--- config.mk ---
export PLATFORM = ihp-sg13g2
export DESIGN_NAME = can_tx_arbiter
export DESIGN_NICKNAME = d
export VERILOG_FILES = /design/src/rtl/can_tx_arbiter.sv
export SDC_FILE = /design/constraint.sdc
export NUM_CORES = 1
export LEC_CHECK = 0
export ABC_CLOCK_PERIOD_IN_PS = 2950
export BUFFER_PORTS_ARGS = -buffer_cell sg13g2_buf_2
export CELL_PAD_IN_SITES_DETAIL_PLACEMENT = 0
export CELL_PAD_IN_SITES_GLOBAL_PLACEMENT = 1
export CORE_MARGIN = 20
export CORE_UTILIZATION = 35
export DETAILED_ROUTE_END_ITERATION = 8
export PLACE_DENSITY = 0.74
export SLEW_MARGIN = 20
export SYNTH_ARGS = -nofsm -noshare
export SYNTH_HDL_FRONTEND = slang
export SYNTH_SLANG_ARGS = --single-unit
--- constraint.sdc ---
create_clock -name i_clk -period 2.95 [get_ports i_clk]
set_input_delay 0.1475 -clock i_clk [delete_from_list [all_inputs] [get_ports i_clk]]
set_output_delay 0.1475 -clock i_clk [all_outputs]
set_load 0.01 [all_outputs]
--- src/rtl/can_tx_arbiter.sv ---
`default_nettype none
// ============================================================================
// Module   : can_tx_arbiter
// Purpose  : Lowest-identifier-wins arbiter and retry sequencer that shares a
//            single CAN transmit engine between N_REQ mailbox requesters.
// Revision : 1.0 - initial release
// ============================================================================
module can_tx_arbiter #(
  parameter int N_REQ       = 4,
  parameter int ID_W        = 11,
  parameter int MAX_RETRY   = 8,
  parameter int TIMEOUT_CYC = 65535
) (
  input  logic                     i_clk,
  input  logic                     i_rst,
  input  logic [N_REQ-1:0]         i_req,
  input  logic [N_REQ*ID_W-1:0]    i_req_id,
  output logic [N_REQ-1:0]         o_grant,
  output logic [$clog2(N_REQ)-1:0] o_tx_sel,
  output logic                     o_tx_start,
  input  logic                     i_tx_ack,
  input  logic                     i_tx_done,
  input  logic                     i_tx_lost,
  input  logic                     i_tx_err,
  output logic [N_REQ-1:0]         o_done,
  output logic [N_REQ-1:0]         o_fail,
  output logic                     o_busy
);

  localparam int c_sel_w = $clog2(N_REQ);
  localparam int c_cnt_w = $clog2(MAX_RETRY + 1);
  localparam int c_tmo_w = (TIMEOUT_CYC > 2) ? $clog2(TIMEOUT_CYC) : 1;

  localparam logic [c_cnt_w-1:0] c_cnt_max  = c_cnt_w'(MAX_RETRY);
  localparam logic [c_tmo_w-1:0] c_tmo_last = c_tmo_w'(TIMEOUT_CYC - 1);

  localparam logic [1:0] c_st_idle    = 2'd0;
  localparam logic [1:0] c_st_start   = 2'd1;
  localparam logic [1:0] c_st_wait    = 2'd2;
  localparam logic [1:0] c_st_release = 2'd3;

  logic [1:0]         r_state;
  logic [1:0]         w_state_nxt;
  logic [c_sel_w-1:0] r_sel;
  logic [c_sel_w-1:0] w_sel_nxt;
  logic [N_REQ-1:0]   r_mask;
  logic [c_tmo_w-1:0] r_tmo_cnt;

  logic [N_REQ-1:0][c_cnt_w-1:0] w_err_cnt;

  logic [N_REQ-1:0]   w_elig;
  logic               w_any;
  logic [c_sel_w-1:0] w_win;
  logic [ID_W-1:0]    w_win_id;

  logic               w_tmo;
  logic               w_req_sel;
  logic [c_cnt_w-1:0] w_cnt_inc;
  logic               w_exhaust;
  logic               w_start_err;
  logic               w_wait_err;
  logic               w_wait_done;
  logic               w_err_evt;

  logic [N_REQ-1:0]   w_grant_nxt;
  logic [c_sel_w-1:0] w_tx_sel_nxt;
  logic               w_start_nxt;
  logic               w_busy_nxt;
  logic [N_REQ-1:0]   w_done_nxt;
  logic [N_REQ-1:0]   w_fail_nxt;
  logic [N_REQ-1:0]   w_mask_nxt;

  // Strict less-than keeps the earlier (lower) index on an identifier tie.
  always_comb begin
    w_elig   = i_req & ~r_mask;
    w_any    = 1'b0;
    w_win    = '0;
    w_win_id = '0;
    for (int k = 0; k < N_REQ; k++) begin
      if (w_elig[k] && (!w_any || (i_req_id[k*ID_W +: ID_W] < w_win_id))) begin
        w_any    = 1'b1;
        w_win    = c_sel_w'(k);
        w_win_id = i_req_id[k*ID_W +: ID_W];
      end
    end
  end

  // Engine events qualified by state; done outranks err/timeout, which outrank lost.
  always_comb begin
    w_tmo       = (r_tmo_cnt == c_tmo_last);
    w_req_sel   = i_req[r_sel];
    w_cnt_inc   = w_err_cnt[r_sel] + c_cnt_w'(1);
    w_exhaust   = (w_cnt_inc == c_cnt_max);
    w_start_err = (r_state == c_st_start) && !i_tx_ack && w_req_sel && w_tmo;
    w_wait_done = (r_state == c_st_wait) && i_tx_done;
    w_wait_err  = (r_state == c_st_wait) && !i_tx_done && (i_tx_err || w_tmo);
    w_err_evt   = w_start_err || w_wait_err;
  end

  always_comb begin
    w_state_nxt = r_state;
    w_sel_nxt   = r_sel;
    case (r_state)
      c_st_idle: begin
        if (w_any) begin
          w_state_nxt = c_st_start;
          w_sel_nxt   = w_win;
        end
      end
      c_st_start: begin
        if (i_tx_ack) begin
          w_state_nxt = c_st_wait;
        end else if (!w_req_sel) begin
          w_state_nxt = c_st_idle;
        end else if (w_err_evt) begin
          w_state_nxt = w_exhaust ? c_st_release : c_st_idle;
        end
      end
      c_st_wait: begin
        if (w_wait_done) begin
          w_state_nxt = c_st_release;
        end else if (w_err_evt) begin
          w_state_nxt = w_exhaust ? c_st_release : c_st_idle;
        end else if (i_tx_lost) begin
          w_state_nxt = c_st_idle;
        end
      end
      c_st_release: w_state_nxt = c_st_idle;
      default:      w_state_nxt = c_st_idle;
    endcase
  end

  // Next values for the registered outputs, decoded from the next state.
  always_comb begin
    w_grant_nxt  = '0;
    w_tx_sel_nxt = '0;
    w_done_nxt   = '0;
    w_fail_nxt   = '0;
    w_mask_nxt   = '0;
    w_start_nxt  = (w_state_nxt == c_st_start);
    w_busy_nxt   = (w_state_nxt != c_st_idle);
    if ((w_state_nxt == c_st_start) || (w_state_nxt == c_st_wait)) begin
      w_grant_nxt[w_sel_nxt] = 1'b1;
      w_tx_sel_nxt           = w_sel_nxt;
    end
    if (w_wait_done) begin
      w_done_nxt[r_sel] = 1'b1;
    end
    if (w_err_evt && w_exhaust) begin
      w_fail_nxt[r_sel] = 1'b1;
    end
    if (w_state_nxt == c_st_release) begin
      w_mask_nxt[r_sel] = 1'b1;
    end
  end

  always_ff @(posedge i_clk or posedge i_rst) begin
    if (i_rst) begin
      r_state    <= c_st_idle;
      r_sel      <= '0;
      r_mask     <= '0;
      o_grant    <= '0;
      o_tx_sel   <= '0;
      o_tx_start <= 1'b0;
      o_busy     <= 1'b0;
      o_done     <= '0;
      o_fail     <= '0;
    end else begin
      r_state    <= w_state_nxt;
      r_sel      <= w_sel_nxt;
      r_mask     <= w_mask_nxt;
      o_grant    <= w_grant_nxt;
      o_tx_sel   <= w_tx_sel_nxt;
      o_tx_start <= w_start_nxt;
      o_busy     <= w_busy_nxt;
      o_done     <= w_done_nxt;
      o_fail     <= w_fail_nxt;
    end
  end

  // Holds at the last value so an ack landing on the expiry cycle still times out in WAIT.
  always_ff @(posedge i_clk or posedge i_rst) begin
    if (i_rst) begin
      r_tmo_cnt <= '0;
    end else if ((r_state != c_st_start) && (w_state_nxt == c_st_start)) begin
      r_tmo_cnt <= '0;
    end else if (((r_state == c_st_start) || (r_state == c_st_wait)) && !w_tmo) begin
      r_tmo_cnt <= r_tmo_cnt + c_tmo_w'(1);
    end
  end

  generate
    for (genvar g = 0; g < N_REQ; g++) begin : g_err_cnt
      logic [c_cnt_w-1:0] r_cnt;

      always_ff @(posedge i_clk or posedge i_rst) begin
        if (i_rst) begin
          r_cnt <= '0;
        end else if (r_sel == c_sel_w'(g)) begin
          if (w_wait_done || (w_err_evt && w_exhaust)) begin
            r_cnt <= '0;
          end else if (w_err_evt) begin
            r_cnt <= w_cnt_inc;
          end
        end
      end

      assign w_err_cnt[g] = r_cnt;
    end
  endgenerate

endmodule
`default_nettype wire

==> PnR_summary.wiki, run 1 <==
{| class="wikitable"
! Metric !! Value
|-
| Cells traversed along the worst timing path || nor2b_2 -> nand4_1 -> nor4_2 -> buf_1 -> nor4_1 -> or4_1 -> or3_1 -> nor4_2 -> or4_1 -> nand4_1 -> a221oi_1
|-
| Iter 0 DRT Violations || 183
|-
| Y dimension of the die || about 180 um
|-
| Source of the worst hold timing path || i_tx_lost
|-
| Avg Synthesized Cell Area || between 10 and 15 um^2
|-
| Result of the run || complete, no violations
|-
| Critical Path Slowest Stage Cell || sg13g2_nor4_2
|-
| Total of flip-flops plus latches after synthesis || 56
|-
| Number of distinct standard cells referenced by the synthesized netlist || 36
|-
| FMAX || 0.410 GHz
|-
| Max Transition Viols Final || 0
|-
| Hold-fix buffers, CTS || 0
|-
| Leading cell type in the layout, fill and taps excluded || sg13g2_buf_2
|-
| Routed wire length || 15000 um
|-
| CTS clock-pin slew for the worst setup and hold paths || about 30 ps
|-
| Filler Cells Inserted || 1276
|-
| Diodes inserted || 0
|-
| Nets in the synthesized netlist || 534
|-
| Worst Path Class, Setup || reg2reg
|-
| Total standard cell area after synthesis || 0.00715 mm^2
|-
| Type of element launching the critical path || flop
|-
| Area added between synthesis and finish || 9.97%
|-
| Commonest non-fill, non-tap cells in the layout || 69 x sg13g2_buf_2, 56 x sg13g2_dfrbpq_1, 48 x sg13g2_nor2_1
|-
| Top Ports || 70
|-
| Critical register-to-register path startpoint || r_mask[0]
|-
| Kind of capture point of the worst setup path || flop
|-
| Pins over their fanout limit || 0
|-
| Class of the most critical hold timing path || in2reg
|-
| Pwr dens || 317 mW/mm^2
|-
| CTS tree || built
|-
| Yosys warning count || 1
|-
| Max Cap Violations || 0
|-
| Count of unresolved DRC violations after routing || 0
|-
| Antenna violation net count after detailed routing || 0
|-
| Vias per cell || between 6 and 7
|-
| CTS buffer count || 9
|-
| GRT Util Overall || 6.17%
|-
| Number of antenna violations at the first check in global routing || 0
|-
| TritonCTS sink count || 56
|-
| Width of the die || about 180 um
|-
| Number of cells upsized or downsized after cts || 0
|-
| Final period demand of the worst path || 2440 ps
|-
| Category of cells accounting for the largest share of critical-path delay || simple AND/OR/NAND/NOR gates
|-
| Source-to-sink clock delay at the later pin of the worst-skew pair || between 150 and 200 ps
|-
| WP data arrival || 2460 ps
|-
| Largest driver fanout on the critical path || 7
|-
| Sum of routed wire segments on Metal2 || around 8000 um
|-
| Cell chosen for the clock root || sg13g2_buf_8
|-
| Sequential cell area fraction in the yosys report || 38.3%
|-
| Slew Limit Headroom || between 80% and 90%
|-
| Top post-synthesis cells by area || sg13g2_dfrbpq_1 38%, sg13g2_mux2_1 5.1%, sg13g2_nor2_1 4.9%
|-
| Final setup skew || 3.42 ps
|-
| Initial DRT Pass Iterations || 4
|-
| Area fraction of the dominant cell type after synthesis || between 30% and 40%
|-
| Final-report setup violation count || 0
|-
| Final layout net count || slightly above 600
|-
| Highest ir drop seen on vdd || approximately 2.3 mV
|-
| Estimated wirelength of the detail-placed design || 12500 um
|-
| WL/cell || ~27 um
|-
| Post CTS Setup Buffer Count || 0
|-
| Accumulated negative setup slack || 0 ps
|-
| End-of-flow core utilization || 39.5%
|-
| Final GP Congestion || just over 0.5
|-
| Largest net degree at the start of global routing || 9
|-
| Crit. Startpoint || r_mask[0]
|-
| Slew at the pin closest to its max-slew limit || 318 ps
|-
| Instance count of the mapped netlist || 480
|-
| Placed insts || 546
|-
| Buffering stage count on the worst path with inverters included || 1
|-
| Total length of routed Metal3 wires || approximately 6700 um
|-
| Count of input and output buffers || 69
|-
| Worst path max stage delay || between 300 and 400 ps
|-
| Non-Filler Instances || 555
|-
| Die Area || 0.0335 mm^2
|-
| Residual overflow from global routing || 0
|-
| Number of buffers on the longest clock path || 2
|-
| H-tree depth || 3
|-
| Vias in the first global route || 3805
|-
| Post-synthesis cell type with the largest combined area || sg13g2_dfrbpq_1
|-
| Layout cell share with drive strength beyond 1 || approximately 16%
|-
| Floorplan core area || ~0.020 mm^2
|-
| Leakage power of the design || 788 nW
|-
| Required time worst endpoint || 2980 ps
|-
| Hold violation count in the final report || 0
|-
| Worst Hold Slack || ~280 ps
|-
| Row count || 37
|-
| Global-route wire length before repair || roughly 24000 um
|-
| DR vias || 3572
|-
| Setup repair after global routing missed its margin || no
|-
| WL Metal4 || around 320 um
|-
| Count of inserted tapcells || 0
|-
| Final cycle utilization of the critical path || 82.6%
|-
| Starting density of the core || between 30% and 40%
|}
==> cell usage after synthesis <==
master	count
sg13g2_nor2_1	48
sg13g2_buf_8	6
sg13g2_and2_1	7
sg13g2_or4_1	6
sg13g2_xor2_1	9
sg13g2_and4_1	4
sg13g2_nand2b_1	33
sg13g2_a22oi_1	15
sg13g2_nand2_2	1
sg13g2_o21ai_1	32
sg13g2_or3_1	2
sg13g2_mux4_1	5
sg13g2_nor4_2	3
sg13g2_or3_2	1
sg13g2_nor2b_2	2
sg13g2_a21o_1	12
sg13g2_mux2_1	20
sg13g2_xnor2_1	8
sg13g2_a221oi_1	11
sg13g2_nor2_2	1
sg13g2_nor3_1	13
sg13g2_and4_2	1
sg13g2_or2_1	12
sg13g2_dfrbpq_1	56
sg13g2_nand3b_1	6
sg13g2_nand3_1	16
sg13g2_buf_2	3
sg13g2_inv_1	32
sg13g2_and3_1	4
sg13g2_nor2b_1	14
sg13g2_a21oi_1	35
sg13g2_nor4_1	7
sg13g2_buf_1	12
sg13g2_nand4_1	15
sg13g2_nand2_1	27
sg13g2_and2_2	1
==> path summary, 6_finish.rpt <==
kind / endpoint / slack [ps] / depth (start not counted)
max: o_grant[2] / 510 / 11
min: r_state[1] / 280 / 3
max reg2reg: o_grant[2] / 510 / 11
min reg2reg: g_err_cnt[3].r_cnt[0] / 320 / 1
max in group asynchronous: g_err_cnt[0].r_cnt[1] / 1840 / 5
min in group asynchronous: o_fail[3] / 320 / 2
==> logic make-up after synthesis <==
logic type             share of synthesized area (%)
AND/OR/NAND/NOR                                 29.3
multiplexers                                    7.74
buffers and inverters                           6.01
XOR/XNOR                                        3.45
flip-flops                                      38.3
AO/OA/AOI/OAI                                   15.1
==> registers in the layout (all words and copies together) (netlist names) <==
register         count
r_state              2
r_sel                2
r_tmo_cnt           16
o_fail               4
o_tx_sel             2
o_busy               1
o_tx_start           1
g_err_cnt.r_cnt     16
o_done               4
r_mask               4
o_grant              4
==> worst reg2reg max path: cells and delay by family, from the launching register on <==
family                 cells  stage delay, ps
AO/OA/AOI/OAI              1             200
buffers and inverters      1             220
flip-flops                 1             210
AND/OR/NAND/NOR            9            1650
==> area by class of cell <==
| type | count | area (um^2) | area share [%] |
|---|---|---|---|
| multi-input combinational | 371 | 3980 | 50.6 |
| timing repair buffer | 87 | 757 | 9.62 |
| inverter | 32 | 174 | 2.21 |
| sequential | 56 | 2740 | 34.9 |
| clock buffer | 9 | 212 | 2.70 |
==> routing by layer <==
metal	share of wire (%)	up-vias	GRT usage (%)
Metal5	0	-	0
Metal4	2.1	0	0
Metal3	44	55	9.83
Metal2	53	1615	15.5
Metal1	-	1902	-
==> report_power, final <==
group | switching, mW | internal [mW] | total (mW)
Sequential | 0.0716 | 1.25 | 1.32
Combinational | 0.420 | 0.355 | 0.775
Clock | 0.174 | 0.225 | 0.399
Total | 0.665 | 1.83 | 2.49
==> per-stage QoR <==
step                      power, mW  area, um^2  setup WS, ps
after global placement         2.09        7650           562
after CTS                      2.51        7870           585
after global routing           2.62        7870           381
final                          2.49        7870           514
after floorplan                1.90        7150          1020
after detailed placement       2.10        7650           510
Note: power is estimated with default switching activity, not from simulation.
==> run 2: changes to the inputs <==
- ABC_AREA: not set -> 1
- ABC_CLOCK_PERIOD_IN_PS: 2950 -> 2530
- PLACE_DENSITY: 0.74 -> 0.77
- clock period: 2.95 -> 2.53 ns (I/O delays scaled with it)
==> run 2 against run 1 <==
Effect of this change:
- the flow now finishes with violations (negative setup slack)
- critical path depth is 27 higher
- cell area is 5.1% lower
- synthesized cell count is 2.3% lower
- clock power is 24% lower
==> PnR_summary.wiki, run 2 <==
{| class="wikitable"
! Metric !! Value
|-
| Largest driver fanout on the critical path || 8
|-
| Initial DRT Pass Iterations || 4
|-
| Count of inserted tapcells || 0
|-
| Vias per cell || ~5.6
|-
| Critical register-to-register path startpoint || r_mask[0]
|-
| Max Transition Viols Final || 0
|-
| Width of the die || about 170 um
|-
| Iter 0 DRT Violations || 111
|-
| Leakage power of the design || between 600 and 700 nW
|-
| DR vias || between 3000 and 4000
|-
| Final-report setup violation count || 7
|-
| Critical Path Slowest Stage Cell || sg13g2_dfrbpq_2
|-
| Biggest registers after layout || g_err_cnt.r_cnt x16, r_tmo_cnt x16
|-
| Worst Path Class, Setup || reg2reg
|-
| WP data arrival || between 2000 and 3000 ps
|-
| Area added between synthesis and finish || 20.7%
|-
| Crit path top cell by count || sg13g2_nand2_2
|-
| Number of distinct standard cells referenced by the synthesized netlist || 28
|-
| Post-synthesis cell type with the largest combined area || sg13g2_dfrbpq_1
|-
| Post-synth top flop || sg13g2_dfrbpq_1
|-
| Type of element launching the critical path || flop
|-
| Final GP Congestion || ~0.57
|-
| Avg Synthesized Cell Area || 13.2 um^2
|-
| FMAX || about 0.38 GHz
|-
| Nets in the synthesized netlist || between 500 and 600
|-
| Number of buffers on the longest clock path || 2
|-
| WL/cell || roughly 22 um
|-
| Largest net degree at the start of global routing || 9
|-
| Most frequently used cell type in the post-synthesis netlist || sg13g2_inv_1
|-
| Final cycle utilization of the critical path || 104%
|-
| Cell chosen for the clock root || sg13g2_buf_4
|-
| Row count || 34
|-
| CTS buffer count || 9
|-
| Endpoint of the worst hold path || o_done[1]
|-
| Commonest cells in the netlist || 84 x sg13g2_inv_1, 77 x sg13g2_nor2_1, 65 x sg13g2_nand2_1
|-
| Kind of capture point of the worst setup path || flop
|-
| Slew at the pin closest to its max-slew limit || between 300 and 400 ps
|-
| Number of antenna violations at the first check in global routing || 0
|-
| Top post-synthesis cells by area || sg13g2_dfrbpq_1 44%, sg13g2_nor2_1 9.0%, sg13g2_nand2_1 7.6%
|-
| Commonest non-fill, non-tap cells in the layout || 83 x sg13g2_inv_1, 75 x sg13g2_buf_2, 73 x sg13g2_nor2_1
|-
| Pins over their fanout limit || 0
|-
| Hold violation count in the final report || 0
|-
| Count of unresolved DRC violations after routing || 0
|-
| Yosys warning count || 1
|-
| H-tree depth || 3
|-
| Worst slack at placement || -30.4 ps
|-
| Worst path setup slack after routing || -90.9 ps
|-
| Result of the run || finished, violations left
|-
| Total standard cell area after synthesis || approximately 0.0062 mm^2
|-
| Die Area || ~0.030 mm^2
|-
| Total area of sequential cells || between 0.002 and 0.003 mm^2
|-
| Worst path max stage delay || approximately 190 ps
|-
| Setup repair after global routing missed its margin || yes
|-
| Count of input and output buffers || 69
|-
| Residual overflow from global routing || 0
|-
| Final layout net count || ~640
|-
| Failing checks || negative setup slack
|-
| Layout cell share with drive strength beyond 1 || about a quarter
|-
| CTS tree || built
|-
| Starting density of the core || a little over a third
|-
| Diodes inserted || 0
|-
| CTS clock-pin slew for the worst setup and hold paths || 50 ps
|-
| Class of the most critical hold timing path || in2reg
|-
| Setup slack, reg-to-reg || -90 ps
|-
| End-of-flow core utilization || approximately 44%
|-
| Combined area of the multi-input logic cells || approximately 0.003 mm^2
|-
| TritonCTS sink count || 56
|-
| Y dimension of the die || roughly 170 um
|-
| GRT Util Overall || 5.50%
|-
| Final setup skew || between 7 and 8 ps
|-
| Leading cell type in the layout, fill and taps excluded || sg13g2_inv_1
|-
| Pwr dens || between 300 and 400 mW/mm^2
|-
| Area fraction of the dominant cell type after synthesis || between 40% and 50%
|-
| Required time worst endpoint || between 2000 and 3000 ps
|-
| Source-to-sink clock delay at the later pin of the worst-skew pair || ~230 ps
|-
| Instance count of the mapped netlist || 469
|-
| Logic depth of the worst register-to-register path || 38
|-
| Worst hold path cell count || 3
|-
| Floorplan core area || 0.0170 mm^2
|-
| Source of the worst hold timing path || i_tx_done
|-
| Accumulated negative setup slack || -247 ps
|-
| Estimated wirelength of the detail-placed design || slightly above 10000 um
|-
| Routed wire length || between 10000 and 15000 um
|-
| Total of flip-flops plus latches after synthesis || 56
|-
| Antenna violation net count after detailed routing || 0
|-
| Vias in the first global route || about 3200
|-
| Slew Limit Headroom || a little under nine tenths
|-
| Crit. Startpoint || r_mask[0]
|-
| Hold-fix buffers, CTS || 0
|-
| Terminus of the critical flop-to-flop path || o_tx_sel[0]
|-
| Highest ir drop seen on vdd || just under 3 mV
|-
| Filler Cells Inserted || between 1000 and 1500
|-
| Global-route wire length before repair || ~19000 um
|-
| Sequential cell area fraction in the yosys report || 44.4%
|-
| Final period demand of the worst path || between 2000 and 3000 ps
|-
| Max Cap Violations || 0
|-
| Top Ports || 70
|}
run 2: cell types whose count changed in the layout (fill, tap and decap cells not counted), sizes merged, moves of 9 or more:
cell | before | now
a21o | 12 | 3
a21oi | 35 | 25
a22oi | 15 | 28
buf | 96 | 126
inv | 32 | 85
mux2 | 20 | 4
nand2 | 28 | 91
nand2b | 33 | 7
nand4 | 15 | 1
nor2 | 49 | 80
nor2b | 16 | 7
nor3 | 13 | 22
nor4 | 10 | 1
or2 | 12 | 0
run 2: what timing repair did:
action	CTS	global route
setup buffers	0	8
setup endpoints to repair	1	27
gates resized for setup	2	37
pin swaps	1	6
run 2: per-layer routing:
layer | wire length [um] | up-vias | share of wire [%] | GRT usage (%)
Metal3 | 5710 | 41 | 45 | 9.23
Metal2 | 6800 | 1440 | 54 | 13.2
Metal4 | 150 | 0 | 1.2 | 0
Metal5 | 0 | - | 0 | 0
Metal1 | - | 1786 | - | -
run 2: kinds of logic (layout without fill, tap and decap cells):
group	count (synthesis)	in the layout	synth area share (%)
flops	56	56	44.4
simple gates	228	228	30.4
compound gates	86	86	14.0
xor+xnor	3	3	0.704
buf+inv	92	211	9.36
mux	4	4	1.17
run 2: report_power, final:
part	total [mW]	switching, mW	internal [mW]
sequential	1.57	0.0671	1.50
clock	0.305	0.174	0.131
combinational	1.07	0.605	0.466
total	2.94	0.846	2.10
run 2: how the worst max path moves through the flow:
| stage | end | slack (ps) | cells past startpoint |
|---|---|---|---|
| CTS | o_grant[1] | 10 | 33 |
| detailed placement | o_grant[1] | -30 | 33 |
| global route | o_tx_sel[0] | -360 | 39 |
| finish | o_tx_sel[0] | -90 | 38 |
| global placement | o_grant[0] | 30 | 35 |
| floorplan | o_grant[1] | 230 | 38 |
run 2: layout make-up:
cell class | count | share of cell area (%)
repair buffers | 117 | 15.1
flip-flops and latches | 56 | 36.8
multi-input cells | 321 | 40.1
inverters | 85 | 6.25
clock buffers | 9 | 1.75
run 2: per-stage QoR:
step	cell area, um^2	power (mW)	hold slack [ps]	cells
5_1_grt	7460	3.10	145	588
2_1_floorplan	6190	2.18	270	469
3_5_place_dp	7010	2.44	290	571
3_3_place_gp	7010	2.42	284	571
4_1_cts	7150	2.74	146	580
6_report	7460	2.94	157	588
run 2: critical path: cells and delay by family, from the launching register on:
| kind | cells | cell delay (ps) |
|---|---|---|
| simple gates | 29 | 1570 |
| compound gates | 2 | 150 |
| buf+inv | 7 | 590 |
| flops | 1 | 190 |
==> run 3: changes to the inputs <==
- REMOVE_ABC_BUFFERS: not set -> 1
==> run 3 against run 2 <==
Effect of this change:
- critical path depth did not move
- the flow still finishes with violations (negative setup slack)
- hold slack improved by 13 ps
- die area did not move
- largest cell class unchanged
- largest power group unchanged
- final cell count fell by 1.4%
==> PnR_summary.wiki, run 3 (synthesized netlist as in run 2, its figures left out) <==
{| class="wikitable"
! Metric !! Value
|-
| Global-route wire length before repair || 19300 um
|-
| Slew Limit Headroom || ~87%
|-
| Largest driver fanout on the critical path || 5
|-
| Iter 0 DRT Violations || around 110
|-
| Setup slack, reg-to-reg || -30 ps
|-
| GRT Util Overall || under 10%
|-
| Final GP Congestion || roughly 0.54
|-
| Number of buffers on the longest clock path || 2
|-
| Kind of capture point of the worst setup path || flop
|-
| Terminus of the critical flop-to-flop path || o_grant[2]
|-
| Number of antenna violations at the first check in global routing || 0
|-
| Source-to-sink clock delay at the later pin of the worst-skew pair || roughly 230 ps
|-
| Final setup skew || 5.56 ps
|-
| CTS clock-pin slew for the worst setup and hold paths || about 50 ps
|-
| Critical Path Slowest Stage Cell || sg13g2_dfrbpq_2
|-
| Row count || 34
|-
| FMAX || between 0.3 and 0.4 GHz
|-
| Commonest non-fill, non-tap cells in the layout || 82 x sg13g2_inv_1, 75 x sg13g2_buf_2, 70 x sg13g2_nor2_1
|-
| Capturing instance or port of the critical path || o_grant[2]
|-
| Diodes inserted || 0
|-
| Hold-fix buffers, CTS || 0
|-
| Largest net degree at the start of global routing || 9
|-
| Final-report setup violation count || 2
|-
| Vias per cell || 5.56
|-
| Result of the run || finished, violations left
|-
| Final period demand of the worst path || around 2600 ps
|-
| Top Ports || 70
|-
| WP data arrival || roughly 2700 ps
|-
| Biggest registers after layout || g_err_cnt.r_cnt x16, r_tmo_cnt x16
|-
| Max Transition Viols Final || 0
|-
| Setup repair after global routing missed its margin || yes
|-
| Count of unresolved DRC violations after routing || 0
|-
| Layout cell share with drive strength beyond 1 || 26.0%
|-
| Worst path setup slack after routing || -29.5 ps
|-
| Crit. Startpoint || r_mask[0]
|-
| Antenna violation net count after detailed routing || 0
|-
| Non-Filler Instances || slightly below 600
|-
| Initial DRT Pass Iterations || 4
|-
| Cell chosen for the clock root || sg13g2_buf_4
|-
| Highest ir drop seen on vdd || between 5 and 6 mV
|-
| Logic depth of the worst register-to-register path || 38
|-
| Worst slack at placement || -85.7 ps
|-
| Routed wire length || between 10000 and 15000 um
|-
| End-of-flow core utilization || a little over two fifths
|-
| CTS buffer count || 9
|-
| CTS tree || built
|-
| Type of element launching the critical path || flop
|-
| Slew at the pin closest to its max-slew limit || roughly 320 ps
|-
| DR vias || 3225
|-
| Critical register-to-register path startpoint || r_mask[0]
|-
| Failing checks || negative setup slack
|-
| Area added between synthesis and finish || 18.9%
|-
| Placed insts || approximately 560
|-
| Count of input and output buffers || 69
|-
| TritonCTS sink count || 56
|-
| Estimated wirelength of the detail-placed design || between 10000 and 15000 um
|-
| Final cycle utilization of the critical path || 101%
|-
| Die Area || 0.0299 mm^2
|-
| Worst Hold Slack || between 150 and 200 ps
|-
| Required time worst endpoint || 2630 ps
|-
| Leading cell type in the layout, fill and taps excluded || sg13g2_inv_1
|-
| H-tree depth || 3
|-
| Y dimension of the die || around 170 um
|-
| Worst Path Class, Setup || reg2reg
|-
| Residual overflow from global routing || 0
|-
| Vias in the first global route || between 3000 and 4000
|-
| Hold violation count in the final report || 0
|-
| Floorplan core area || 0.0170 mm^2
|-
| Pins over their fanout limit || 0
|-
| Crit path top cell by count || sg13g2_nand2_2
|-
| Width of the die || 173 um
|-
| Final layout net count || 636
|-
| Count of inserted tapcells || 0
|-
| Leakage power of the design || about 630 nW
|-
| Total power of the final layout || ~2.9 mW
|-
| Max Cap Violations || 0
|-
| Starting density of the core || 36.3%
|-
| WL/cell || 21.6 um
|-
| Pwr dens || ~400 mW/mm^2
|-
| Worst path max stage delay || around 190 ps
|-
| Class of the most critical hold timing path || in2reg
|}
## run 3: changes by cell type in the layout (fill, tap and decap cells not counted), moves of 2 or more
cell	before	now
sg13g2_nor3_1	10	13
sg13g2_buf_8	3	5
sg13g2_buf_16	2	0
sg13g2_nor2_2	7	10
sg13g2_buf_1	35	28
sg13g2_nor2_1	73	70
sg13g2_nor3_2	12	9
## run 3: per-layer routing
| metal | part of all wire [%] | up-vias | GRT usage [%] | routed length (um) |
|---|---|---|---|---|
| Metal3 | 46 | 39 | 9.32 | 5730 |
| Metal4 | 2.0 | 0 | 0 | 253 |
| Metal2 | 52 | 1414 | 13.2 | 6520 |
| Metal1 | - | 1772 | - | - |
| Metal5 | 0 | - | 0 | 0 |
## run 3: per-stage QoR
step	area (um^2)	TNS, ps
floorplan	6070	0
global placement	6920	0
detailed placement	6920	-1120
CTS	7110	0
global route	7360	-6450
finish	7360	-31.0
## run 3: power breakdown
| part | total [mW] | internal, mW | switching, mW |
|---|---|---|---|
| Clock | 0.305 | 0.131 | 0.173 |
| Sequential | 1.57 | 1.50 | 0.0686 |
| Combinational | 0.989 | 0.403 | 0.586 |
## run 3: area by class of cell
type / instances / area [um^2]
Sequential cell: 56 / 2750
Timing Repair Buffer: 109 / 1020
Fill cell: 1120 / 9670
Multi-Input combinational cell: 321 / 3000
Inverter: 85 / 468
Clock buffer: 9 / 131
## run 3: worst min-delay path by stage
stage	end	cells past startpoint	start
global route	o_done[3]	3	i_tx_done
CTS	o_done[0]	3	i_tx_done
finish	o_done[3]	3	i_tx_done
floorplan	r_tmo_cnt[0]	2	r_tmo_cnt[0]
global placement	r_tmo_cnt[0]	2	r_tmo_cnt[0]
detailed placement	r_tmo_cnt[0]	2	r_tmo_cnt[0]
## run 3: critical path: cells and delay by family (launching register included)
kind                   cells  cell delay [ps]
AND/OR/NAND/NOR           34             1900
flip-flops                 1              190
buffers and inverters      3              250
AO/OA/AOI/OAI              1              100
## run 3: repair_timing
action	4_1_cts	5_1_grt
setup endpoints to repair	19	27
gates resized for setup	8	35
setup buffers	5	10
pin swaps	3	4
